File: src/rtl/count_tracker.sv
// Downstream monitor for a free-running counter: wrap epoch tracking, armed/hit compare FSM
// and a single-entry timestamp event output. Optional step checker: COUNT_TRACKER_STEP_CHECK_EN.
module count_tracker #(
  parameter int CNT_W  = 8,
  parameter int WRAP_W = 8
) (
  input  logic                     clk,
  input  logic                     reset,
  input  logic [CNT_W-1:0]         count,
  input  logic [CNT_W-1:0]         cmp_val,
  input  logic                     cmp_load,
  input  logic                     arm,
  input  logic                     disarm,
  input  logic                     cont,
  output logic                     match_pulse,
  output logic                     wrap_pulse,
  output logic [WRAP_W-1:0]        wrap_cnt,
  output logic                     evt_valid,
  input  logic                     evt_ready,
  output logic [WRAP_W+CNT_W-1:0]  evt_data,
  output logic                     evt_ovf,
  output logic                     step_err,
  output logic                     armed
);

  typedef enum logic [1:0] {
    IDLE  = 2'd0,
    ARMED = 2'd1,
    HIT   = 2'd2
  } state_t;

  state_t             state;
  state_t             state_next;
  logic               hit_now;
  logic               wrap_det;
  logic [CNT_W-1:0]   prev_count;
  logic [CNT_W-1:0]   cmp_reg;
  logic [WRAP_W-1:0]  wrap_cnt_next;

  assign wrap_det      = (prev_count == {CNT_W{1'b1}}) && (count == {CNT_W{1'b0}});
  assign wrap_cnt_next = wrap_cnt + {{(WRAP_W-1){1'b0}}, wrap_det};

  // Next-state logic; disarm overrides every other request.
  always_comb begin
    state_next = state;
    hit_now    = 1'b0;
    if (disarm) begin
      state_next = IDLE;
    end else begin
      case (state)
        IDLE: begin
          if (arm) begin
            state_next = ARMED;
          end else begin
            state_next = IDLE;
          end
        end
        ARMED: begin
          if (count == cmp_reg) begin
            state_next = HIT;
            hit_now    = 1'b1;
          end else begin
            state_next = ARMED;
          end
        end
        HIT: begin
          if (cont) begin
            state_next = ARMED;
          end else begin
            state_next = IDLE;
          end
        end
        default: begin
          state_next = IDLE;
        end
      endcase
    end
  end

  // State, sampled counter history, compare register and status pulses.
  always_ff @(posedge clk or negedge reset) begin
    if (!reset) begin
      state       <= IDLE;
      prev_count  <= {CNT_W{1'b0}};
      cmp_reg     <= {CNT_W{1'b0}};
      wrap_cnt    <= {WRAP_W{1'b0}};
      wrap_pulse  <= 1'b0;
      match_pulse <= 1'b0;
      armed       <= 1'b0;
    end else begin
      state       <= state_next;
      prev_count  <= count;
      wrap_cnt    <= wrap_cnt_next;
      wrap_pulse  <= wrap_det;
      match_pulse <= hit_now;
      armed       <= (state_next == ARMED);
      if (cmp_load) begin
        cmp_reg <= cmp_val;
      end else begin
        cmp_reg <= cmp_reg;
      end
    end
  end

  // Single-entry event slot: a hit into a full, unaccepted slot is dropped and flagged.
  always_ff @(posedge clk or negedge reset) begin
    if (!reset) begin
      evt_valid <= 1'b0;
      evt_data  <= {(WRAP_W+CNT_W){1'b0}};
      evt_ovf   <= 1'b0;
    end else begin
      if (hit_now) begin
        if (!evt_valid || evt_ready) begin
          evt_data  <= {wrap_cnt_next, count};
          evt_valid <= 1'b1;
        end else begin
          evt_ovf <= 1'b1;
        end
      end else if (evt_valid && evt_ready) begin
        evt_valid <= 1'b0;
      end else begin
        evt_valid <= evt_valid;
      end
    end
  end

`ifdef COUNT_TRACKER_STEP_CHECK_EN
  logic step_live;
  logic step_bad;

  assign step_bad = (count != (prev_count + {{(CNT_W-1){1'b0}}, 1'b1})) && (count != prev_count);

  // prev_count holds a reset value, not a real sample, on the first edge after reset.
  always_ff @(posedge clk or negedge reset) begin
    if (!reset) begin
      step_live <= 1'b0;
      step_err  <= 1'b0;
    end else begin
      step_live <= 1'b1;
      if (step_live && step_bad) begin
        step_err <= 1'b1;
      end else begin
        step_err <= step_err;
      end
    end
  end
`else
  assign step_err = 1'b0;
`endif

endmodule

File: config.mk
export PLATFORM = ihp-sg13g2
export DESIGN_NAME = count_tracker
export DESIGN_NICKNAME = d
export VERILOG_FILES = /design/src/rtl/count_tracker.sv
export SDC_FILE = /design/constraint.sdc
export NUM_CORES = 1
export LEC_CHECK = 0
export BUFFER_PORTS_ARGS = -buffer_cell sg13g2_buf_4
export CORE_MARGIN = 18
export CORE_UTILIZATION = 52
export CTS_CLUSTER_SIZE = 8
export DETAILED_ROUTE_END_ITERATION = 6
export MAX_ROUTING_LAYER = Metal4
export PLACE_DENSITY = 0.87
export SLEW_MARGIN = 10
export SYNTH_ARGS = -nofsm -noshare
export SYNTH_HDL_FRONTEND = slang
export SYNTH_SLANG_ARGS = --single-unit
File: constraint.sdc
create_clock -name clk -period 1.55 [get_ports clk]
set_input_delay 0.155 -clock clk [delete_from_list [all_inputs] [get_ports clk]]
set_output_delay 0.155 -clock clk [all_outputs]
set_load 0.005 [all_outputs]
# --- After elaboration in Yosys (flattened, before gate mapping) ---
# Index checks and enable logic that the tools add are counted.
word_totals:
  reg_bits: 47
  in_bits: 23
  wordCells: 39
classes:
  n_mux: 11
  n_eq_ne: 6
  reduce_logical: 10
  bitwise_logic: 1
  n_addsub: 1
op_table:
  columns: ["operator", "n"]
  rows:
  - ["8-bit by 1-bit adder with 8-bit output", 1]
  - ["8-bit == test", 1]
  - ["8-bit == test (second input constant)", 1]
  - ["8-bit logical NOT", 1]
  - ["1-bit two-way mux", 8]
  - ["2-bit case mux with 3 select lines", 1]
  - ["2-bit AND reduction", 3]
  - ["2-bit by 1-bit == test with 1-bit output (second input constant)", 2]
  - ["2-bit two-way mux", 2]
  - ["2-bit == test (second input constant)", 1]
  - ["1-bit logical AND", 2]
  - ["2-bit logical NOT", 1]
  - ["2-bit by 1-bit != test with 1-bit output (second input constant)", 1]
  - ["2-bit nonzero test", 1]
  - ["1-bit logical NOT", 1]
  - ["1-bit logical OR", 1]
  - ["1-bit NOT", 1]

# --- Longest topological paths before layout ---
# Gate-level depths: netlist (run 1).
depth:
  depth_word: 6
  mapped_depth: 6
  mapped_depth_nobuf: 5

# --- Least setup slack after synthesis (run 1) ---
# No wires, ideal clock.
synth_timing:
  kind: "flip-flop to flip-flop"
  start: "register cmp_reg[7]"
  end: "register evt_data[0]"
  path_stages_with_launch: 7
  required_ns: 1.432
  t_arrival_ns: 0.989
  setup_time_ns: 0.118
  slack_ns: 0.443
  path_cell_list: "dfrbpq_1 -> xnor2_1 -> nand4_1 -> nor4_2 -> nand2_2 -> buf_8 -> mux2_1"
synth_via:
  elab_chain_cells: 5
synth_lines:
  columns: ["item", "line_no", "source"]
  rows:
  - ["start: declaration", "37", "logic [CNT_W-1:0] cmp_reg;"]
  - ["start signal: assignment", "85", "cmp_reg <= {CNT_W{1'b0}};"]
  - ["start signal: assignment", "98", "cmp_reg <= cmp_val;"]
  - ["start signal: assignment", "100", "cmp_reg <= cmp_reg;"]
  - ["8-bit == test", "59", "if (count == cmp_reg) begin"]
  - ["1-bit two-way mux", "59", null]
  - ["1-bit two-way mux", "50", "case (state)"]
  - ["1-bit two-way mux", "47", "if (disarm) begin"]
  - ["named net hit_now", "34", "logic hit_now;"]
  - ["2-bit AND reduction (no line)", null, null]
  - ["end signal: assignment", "109", "evt_data <= {(WRAP_W+CNT_W){1'b0}};"]
  - ["end signal: assignment", "114", "evt_data <= {wrap_cnt_next, count};"]
  - ["end: declaration", "20", "output logic [WRAP_W+CNT_W-1:0] evt_data,"]
# The timed path passes the listed nets, and every way through them passes these cells.
# A chain may end at the register's enable or synchronous reset.

# --- Final worst setup path (run 1) ---
layout_timing:
  start: "register cmp_reg[0]"
  end: "register evt_data[1]"
# Same word-level chain as after synthesis.

==> results of run 1 <==
## worst max-delay path, cell delays in order, from the launching register on
cell	delay, ns
dfrbpq_1	0.20
xnor2_1	0.10
nand2_1	0.12
nor4_2	0.23
nand2_2	0.08
buf_1	0.20
mux2_1	0.19
## report_power, final
group | internal [µW] | total (µW) | switching, µW
Combinational | 80.5 | 133 | 52.2
Sequential | 1600 | 1620 | 16.7
Clock | 219 | 458 | 239
Total | 1900 | 2210 | 308
## per-stage QoR
step	cells	cell area [µm²]	hold slack [ns]	utilization, %
final	202	4246	0.03358	70.48
after global routing	202	4246	0.006873	70.48
after CTS	202	4246	0.02649	70.48
after detailed placement	190	4099	0.2609	68.04
after global placement	190	4099	0.2601	68.04
after floorplan	133	3331	0.1872	-
## final timing paths
check | from | slack (ns) | cells past startpoint | end
worst max-delay path | cmp_reg[0]$_DFFE_PN0P_ | 0.31 | 6 | evt_data[1]$_DFFE_PN0P_
worst min-delay path | count[1] | 0.03 | 1 | prev_count[1]$_DFF_PN0_
worst max register to register | cmp_reg[0]$_DFFE_PN0P_ | 0.31 | 6 | evt_data[1]$_DFFE_PN0P_
worst min register to register | evt_ovf$_DFFE_PN0P_ | 0.30 | 1 | evt_ovf$_DFFE_PN0P_
max in group asynchronous | reset | 0.89 | 3 | wrap_pulse$_DFF_PN0_
min in group asynchronous | reset | 0.15 | 1 | cmp_reg[3]$_DFFE_PN0P_
## layout make-up
| type | instances | area [µm²] |
|---|---|---|
| clock inverter | 3 | 16.33 |
| sequential | 45 | 2205 |
| multi-input combinational | 79 | 1052 |
| inverter | 4 | 21.77 |
| timing repair buffer | 61 | 812.9 |
| clock buffer | 9 | 130.6 |
| fill | 262 | 1778 |
| tie | 1 | 7.258 |
## per-layer routing
metal / share of wire (%) / GRT usage [%] / up-vias
Metal5: 0 / - / -
Metal4: 0.14 / 0 / 0
Metal3: 46 / 9.098 / 4
Metal2: 54 / 15.46 / 512
Metal1: - / - / 627
## kinds of logic after synthesis
kind of cell           count (synthesis)  share of synthesized area [%]
AND/OR/NAND/NOR                       35                          10.02
AO/OA/AOI/OAI                          4                          1.198
flip-flops                            45                          66.18
XOR/XNOR                              16                          6.972
other                                  1                         0.2179
multiplexers                          24                          13.40
buffers and inverters                  8                          2.015
## cells in the final DEF, fill, tap and decap left out
cell type	count
nand4_1	4
mux2_2	6
inv_1	7
nand2_1	7
a21o_1	1
nand2_2	1
nor2_1	4
mux2_1	18
xor2_1	5
xnor2_1	11
and2_1	3
nor2b_1	2
nor4_2	1
nor3_1	4
buf_4	60
a21oi_1	2
buf_1	10
nand2b_1	3
nor4_1	5
o21ai_1	1
tielo	1
and4_1	1
dfrbpq_1	45
==> flow_metrics.tcl, run 1 <==
set metrics [dict create \
    outcome "complete, no violations" \
    crit_path_max_fanout 8 \
    vias_per_cell 5.658 \
    grt_pass1_wl_um 8755 \
    clk_latency_ns 0.22 \
    num_io_pins 53 \
    synth.area.top_cells "dfrbpq_1 (66%), mux2_1 (9.8%), xnor2_1 (4.8%)" \
    ctsHoldBuffers 0 \
    fin_crit_sh_pct 79.81 \
    num_vias 1143 \
    p_total_uw 2207 \
    layout_setup_ws_ns 0.3129 \
    antenna_found_initial 0 \
    fmax_ghz 0.8083 \
    top_register "evt_data" \
    synth_seq_area_share_pct 66.18 \
    io_buffers 51 \
    root_buffer "buf_4" \
    maxSlewHeadroom_pct 90.74 \
    tightest_slew_ns 0.2321 \
    num-nets-final 224 \
    wl_per_cell_um 27.38 \
    drt_iter0_drc 49 \
    gp_congestion 0.6558 \
    worst-setup-path-type "reg2reg" \
    post-cts-setup-buffers 0 \
    yosysWarnings 1 \
    dr_wl_metal3_um 2526 \
    die_area_um2 13470 \
    cts_buffers 9 \
    clkTransAtPathRegs_ns 0.04 \
    rows 20 \
    finalSetupTns_ns 0 \
    drive_above_1_share_pct 33.66 \
    route.metal4.wl_um 8 \
    hold_viol 0 \
    fin_skew_ns 0.004548 \
    wl_metal2_um 2996 \
    synth_fp_nets 156 \
    cap_violations 0 \
    drc 0 \
    grt_pass1_vias 1290 \
    core_um2 6024 \
    initial_utilization_pct 55.30 \
    die_x_um 116.0 \
    totalWireLength_um 5531 \
    drtAntennaViolNets 0 \
    p_leak_uw 0.1447 \
    rsz0062_at_grt "false" \
    cts.path.max_buffers 2 \
    drv_fanout 0 \
    min_period_ns 1.237 \
    synth_top_cell_by_area "dfrbpq_1" \
    hp-class "in2reg" \
    worstPathRequired_ns 1.65 \
    taps 0 \
    track_usage_pct 8.280 \
    largest_reg_flops 16 \
    n_antenna_cell 0 \
    synth_area_um2 3331 \
    setup_viol 0 \
    tritoncts "built" \
    yosys-top-cells-count "dfrbpq_1 (45), mux2_1 (18), xnor2_1 (11), nand2_1 (7), mux2_2 (6)" \
    power_density_nw_per_um2 519.7 \
    ctsResizeCount 0 \
    clock_sinks 45 \
    yosysUniqueCellTypes 23 \
    synth-seq-cells 45 \
    synth.top_cell.area_share_pct 66.18 \
    ir_drop_mv 4.804 \
    die_height_um 116.0 \
    area_growth_pct 27.45 \
    grt_max_degree 9 \
    slew_viol_final 0 \
    synth-main-ff-cell "dfrbpq_1" \
    crit_arrival_ns 1.34 \
    end_kind "register" \
    start_kind "register" \
    dp_slack_ns 0.2814 \
    cts_max_level 3 \
    drt_pre_antenna_iters 4 \
    yosysMostFrequentCell "dfrbpq_1" \
    synth_cells 133 \
    syn_area_per_cell_um2 25.05 \
    overflow 0 \
    dpl.hpwl_um 4511 \
]
No activity file was read; power rests on OpenSTA's default activity.
==> run 2, diff against run 1 <==
==> constraint.sdc (replaced) <==
create_clock -name clk -period 1.3 [get_ports clk]
set_input_delay 0.13 -clock clk [delete_from_list [all_inputs] [get_ports clk]]
set_output_delay 0.13 -clock clk [all_outputs]
set_load 0.005 [all_outputs]
==> run 2 against run 1 <==
Against the previous run: worst hold slack improved by 0.055 ns; highest routed layer unchanged; critical path depth unchanged; via count increased by 9.9%; final cell count increased by 4.0%.
==> flow_metrics.tcl, run 2 (synthesis results as in run 1) <==
set metrics [dict create \
    outcome "complete, no violations" \
    crit_path_max_fanout 8 \
    mostFrequentLayoutCells "buf_4 (61), dfrbpq_1 (45), mux2_1 (18)" \
    area_growth_pct 31.70 \
    end_kind "register" \
    root_buffer "buf_4" \
    grt_pass1_vias 1317 \
    gp_congestion 0.6709 \
    worstPathRequired_ns 1.41 \
    die_height_um 116.0 \
    cts.path.max_buffers 2 \
    totalWireLength_um 6198 \
    worst-setup-path-type "reg2reg" \
    taps 0 \
    power_density_nw_per_um2 606.8 \
    drv_fanout 0 \
    rsz0062_at_grt "false" \
    cts_max_level 3 \
    mostFrequentLayoutCell "buf_4" \
    clkTransAtPathRegs_ns 0.05 \
    crit_arrival_ns 1.26 \
    cts_buffers 9 \
    clk_latency_ns 0.23 \
    tritoncts "built" \
    min_period_ns 1.157 \
    drc 0 \
    n_antenna_cell 0 \
    drt_iter0_drc 46 \
    crit_slowest_cell "dfrbpq_1" \
    crit_path_cell_trace "xnor2_1, nand4_1, nor4_2, nand2_2, buf_2, mux2_1" \
    clock_sinks 45 \
    dpl.hpwl_um 4651 \
    io_buffers 51 \
    stdcell_count 210 \
    maxSlewHeadroom_pct 91.21 \
    die_x_um 116.0 \
    drtAntennaViolNets 0 \
    vias_per_cell 5.981 \
    die_area_um2 13470 \
    wl_per_cell_um 29.51 \
    dp.cells 190 \
    largest_reg_flops 16 \
    rows 20 \
    drive_above_1_share_pct 33.81 \
    initial_utilization_pct 55.30 \
    fmax_ghz 0.8646 \
    num_io_pins 53 \
    fin_crit_sh_pct 88.97 \
    top_register "evt_data" \
    num-nets-final 232 \
    start_kind "register" \
    max_stage_delay_ns 0.20 \
    track_usage_pct 8.927 \
    num_vias 1256 \
    grt_pass1_wl_um 9288 \
    overflow 0 \
    ir_drop_mv 5.226 \
    core_um2 6024 \
    finalSetupTns_ns 0 \
    cap_violations 0 \
    p_leak_uw 0.1411 \
    hp-class "in2reg" \
    grt_max_degree 9 \
    fin_skew_ns 0.005797 \
    antenna_found_initial 0 \
    setup_viol 0 \
    tightest_slew_ns 0.2203 \
    slew_viol_final 0 \
    hold_viol 0 \
    drt_pre_antenna_iters 4 \
]
-- run 2: cell count changes in the layout (fill, tap and decap cells not counted) --
cell,before,now
buf_1,10,7
buf_4,60,61
dlygate4sd3_1,0,8
buf_2,0,2
-- run 2: area by class of cell --
type | count | area, µm²
multi-input combinational | 79 | 1052
tie | 1 | 7.258
clock buffer | 9 | 130.6
inverter | 4 | 21.77
sequential | 45 | 2205
fill | 248 | 1637
clock inverter | 3 | 16.33
timing repair buffer | 69 | 954.4
-- run 2: what timing repair did --
| action | CTS | global route |
|---|---|---|
| hold endpoints to repair | 2 | 6 |
| setup buffers | 0 | 0 |
| gates resized for setup | 0 | 0 |
| hold buffers | 2 | 6 |
| setup endpoints to repair | 0 | 0 |
-- run 2: where the power goes --
| part | total, µW | switching [µW] | internal [µW] |
|---|---|---|---|
| clock network | 556 | 295 | 261 |
| logic | 178 | 68.4 | 109 |
| registers | 1930 | 21.3 | 1910 |
-- run 2: per-layer routing --
layer   wire length [µm]  GRT usage [%]  part of all wire, %
Metal3              2631          9.384                   42
Metal2              3363          16.82                   54
Metal5                 0              -                    0
Metal4               203         0.4180                  3.3
-- run 2: worst max-delay path: cells and delay by family, from the launching register on --
family	cells	cell delay [ns]
XOR/XNOR	1	0.11
buffers and inverters	1	0.15
flip-flops	1	0.20
multiplexers	1	0.16
AND/OR/NAND/NOR	3	0.41
-- run 2: path summary, 6_finish.rpt --
| kind | start | end | slack [ns] | cells after the start |
|---|---|---|---|---|
| max | cmp_reg[7]$_DFFE_PN0P_ | evt_data[5]$_DFFE_PN0P_ | 0.14 | 6 |
| min | cmp_val[0] | cmp_reg[0]$_DFFE_PN0P_ | 0.09 | 2 |
| max reg2reg | cmp_reg[7]$_DFFE_PN0P_ | evt_data[5]$_DFFE_PN0P_ | 0.14 | 6 |
| min reg2reg | evt_ovf$_DFFE_PN0P_ | evt_ovf$_DFFE_PN0P_ | 0.29 | 1 |
| max in group asynchronous | reset | wrap_cnt[2]$_DFF_PN0_ | 0.81 | 3 |
| min in group asynchronous | reset | wrap_cnt[0]$_DFF_PN0_ | 0.12 | 1 |
-- run 2: metrics by stage --
| stage | area [µm²] | utilization, % | total power [µW] | hold WS, ns | setup slack [ns] |
|---|---|---|---|---|---|
| floorplan | 3331 | - | 2006 | 0.1622 | 0.1933 |
| global placement | 4110 | 68.22 | 2103 | 0.2347 | 0.1054 |
| detailed placement | 4110 | 68.22 | 2112 | 0.2358 | 0.02008 |
| CTS | 4289 | 71.20 | 2658 | 0.001041 | 0.1412 |
| global route | 4387 | 72.83 | 2739 | 0.07609 | 0.05473 |
| finish | 4387 | 72.83 | 2662 | 0.08845 | 0.1434 |
==> run 3, diff against run 2 <==
--- a/config.mk
+++ b/config.mk
@@ -7,11 +7,12 @@
 export LEC_CHECK = 0
 export BUFFER_PORTS_ARGS = -buffer_cell sg13g2_buf_4
 export CORE_MARGIN = 18
-export CORE_UTILIZATION = 52
+export CORE_UTILIZATION = 53
 export CTS_CLUSTER_SIZE = 8
 export DETAILED_ROUTE_END_ITERATION = 6
 export MAX_ROUTING_LAYER = Metal4
-export PLACE_DENSITY = 0.87
+export PLACE_DENSITY = 0.88
+export SKIP_LAST_GASP = 1
 export SLEW_MARGIN = 10
 export SYNTH_ARGS = -nofsm -noshare
 export SYNTH_HDL_FRONTEND = slang
==> constraint.sdc (replaced) <==
create_clock -name clk -period 1.46 [get_ports clk]
set_input_delay 0.146 -clock clk [delete_from_list [all_inputs] [get_ports clk]]
set_output_delay 0.146 -clock clk [all_outputs]
set_load 0.005 [all_outputs]
==> run 3 against run 2 <==
Against the previous run: global-route usage down 0.22 points; flip-flop and latch count unchanged; total power down 11%; sequential share of layout area up 0.21 points; count of clock-buffer cells in the layout unchanged; via count down 3.6%; largest cell class unchanged.
==> flow_metrics.tcl, run 3 (synthesis results as in run 1) <==
set metrics [dict create \
    p_seq_share_pct 72.5 \
    cts.path.max_buffers 2 \
    cap_violations 0 \
    vias_per_cell 5.794 \
    maxSlewHeadroom_pct 89.99 \
    min_to "cmp_reg[4]$_DFFE_PN0P_" \
    initial_utilization_pct 55.98 \
    gp_congestion 0.6772 \
    swShare_pct 14.43 \
    p_comb_share_pct 6.7 \
    antenna_found_initial 0 \
    stdcell_area_um2 4369 \
    top_register "evt_data" \
    power.share.clock_pct 20.7 \
    root_buffer "buf_4" \
    drive_above_1_share_pct 32.54 \
    stdcell_count 209 \
    dr_wl_metal3_um 2596 \
    die_x_um 115.3 \
    cts_buffers 9 \
    drtAntennaViolNets 0 \
    core_um2 5951 \
    worst-setup-path-type "in2reg" \
    p_sw_uw 341.8 \
    wl_per_cell_um 29.66 \
    ir_drop_mv 5.963 \
    p_int_uw 2027 \
    route.metal4.wl_um 73 \
    hold_viol 0 \
    track_usage_pct 8.706 \
    num-nets-final 231 \
    p_leak_uw 0.1375 \
    drt_pre_antenna_iters 4 \
    crit_path_max_fanout 8 \
    drt_iter0_drc 53 \
    fin_skew_ns 0.008633 \
    clkTransAtPathRegs_ns 0.05 \
    post-cts-setup-buffers 0 \
    worstPathRequired_ns 1.56 \
    rows 20 \
    n_antenna_cell 0 \
    grt_pass1_wl_um 9050 \
    die_area_um2 13290 \
    totalWireLength_um 6198 \
    grt_max_degree 9 \
    hp-start "cmp_val[4]" \
    tightest_slew_ns 0.2511 \
    overflow 0 \
    rr_worst_depth 6 \
    tritoncts "built" \
    power_density_nw_per_um2 542.2 \
    dpl.hpwl_um 4579 \
    place_area_um2 4091 \
    cts_max_level 3 \
    grt_pass1_vias 1283 \
    area_growth_pct 31.15 \
    fin_crit_sh_pct 99.54 \
    reg2reg_slack_ns 0.09 \
    num_io_pins 53 \
    clock_sinks 45 \
    fmax_ghz 0.6881 \
    mostFrequentLayoutCells "buf_4 (60), dfrbpq_1 (45), mux2_1 (18)" \
    drc 0 \
    start_kind "primary input" \
    r2r_end "evt_data[2]$_DFFE_PN0P_" \
    min_period_ns 1.453 \
    dp.cells 189 \
    reg2reg_from "cmp_reg[7]$_DFFE_PN0P_" \
    wl_metal2_um 3528 \
    slew_viol_final 0 \
    largest_reg_flops 16 \
    io_buffers 51 \
    outcome "complete, no violations" \
    taps 0 \
    drv_fanout 0 \
    die_height_um 115.3 \
    hp-class "in2reg" \
    clk_latency_ns 0.23 \
    setup_viol 0 \
    num_vias 1211 \
    end_kind "register" \
    crit_arrival_ns 1.55 \
    mostFrequentLayoutCell "buf_4" \
    hold_depth 2 \
]
==> run 3: power by group through the flow <==
stage | combinational [µW] | sequential (µW) | clock (µW)
5_1_grt | 170 | 1720 | 552
6_report | 159 | 1720 | 491
3_5_place_dp | 141 | 1740 | 0
3_3_place_gp | 137 | 1740 | 0
2_1_floorplan | 54.9 | 1730 | 0
4_1_cts | 142 | 1720 | 502
==> run 3: area by class of cell <==
type | instances | area [µm²]
multi-input cells | 79 | 1052
inverters | 4 | 21.77
tie cells | 1 | 7.258
clock buffers | 9 | 130.6
flip-flops and latches | 45 | 2205
clock inverters | 3 | 16.33
repair buffers | 68 | 936.2
fillers | 235 | 1582
==> run 3: worst max-delay path, stage by stage <==
cell and delay (ns):
dlygate4sd3_1 0.36, buf_4 0.11, xnor2_1 0.10, nand2_1 0.10
nor4_2 0.23, nand2_2 0.10, buf_1 0.21, mux2_1 0.20
==> run 3: how the worst max path moves through the flow <==
stage,from,end,slack (ns)
2_1_floorplan,cmp_reg[7]$_DFFE_PN0P_,evt_data[0]$_DFFE_PN0P_,0.35
3_3_place_gp,count[1],evt_data[12]$_DFFE_PN0P_,0.20
3_5_place_dp,count[0],evt_data[13]$_DFFE_PN0P_,0.15
4_1_cts,cmp_reg[0]$_DFFE_PN0P_,evt_data[2]$_DFFE_PN0P_,0.19
5_1_grt,count[3],evt_data[2]$_DFFE_PN0P_,-0.05
6_report,count[3],evt_data[2]$_DFFE_PN0P_,0.007
==> run 3: routing by layer <==
metal   share of wire, %  global-route usage, %
Metal2                57                  15.42
Metal3                42                  10.19
Metal4               1.2                      0
Metal5                 0                      -
==> run 3: repair_timing <==
item	in CTS	in global routing
hold endpoints to repair	0	8
gates resized for setup	0	0
hold buffers	0	8
endpoints found under the setup margin	0	0
==> run 3: stage by stage <==
stage | total power (µW) | hold WS, ns | TNS (ns) | util (%) | worst slack (ns)
2_1_floorplan | 1787 | 0.1782 | 0 | - | 0.3533
3_3_place_gp | 1872 | 0.2508 | 0 | 68.75 | 0.1965
3_5_place_dp | 1879 | 0.2516 | 0 | 68.75 | 0.1470
4_1_cts | 2362 | 0.005215 | 0 | 71.22 | 0.1897
5_1_grt | 2442 | 0.07863 | -0.3735 | 73.41 | -0.04761
6_report | 2369 | 0.1051 | 0 | 73.41 | 0.006759
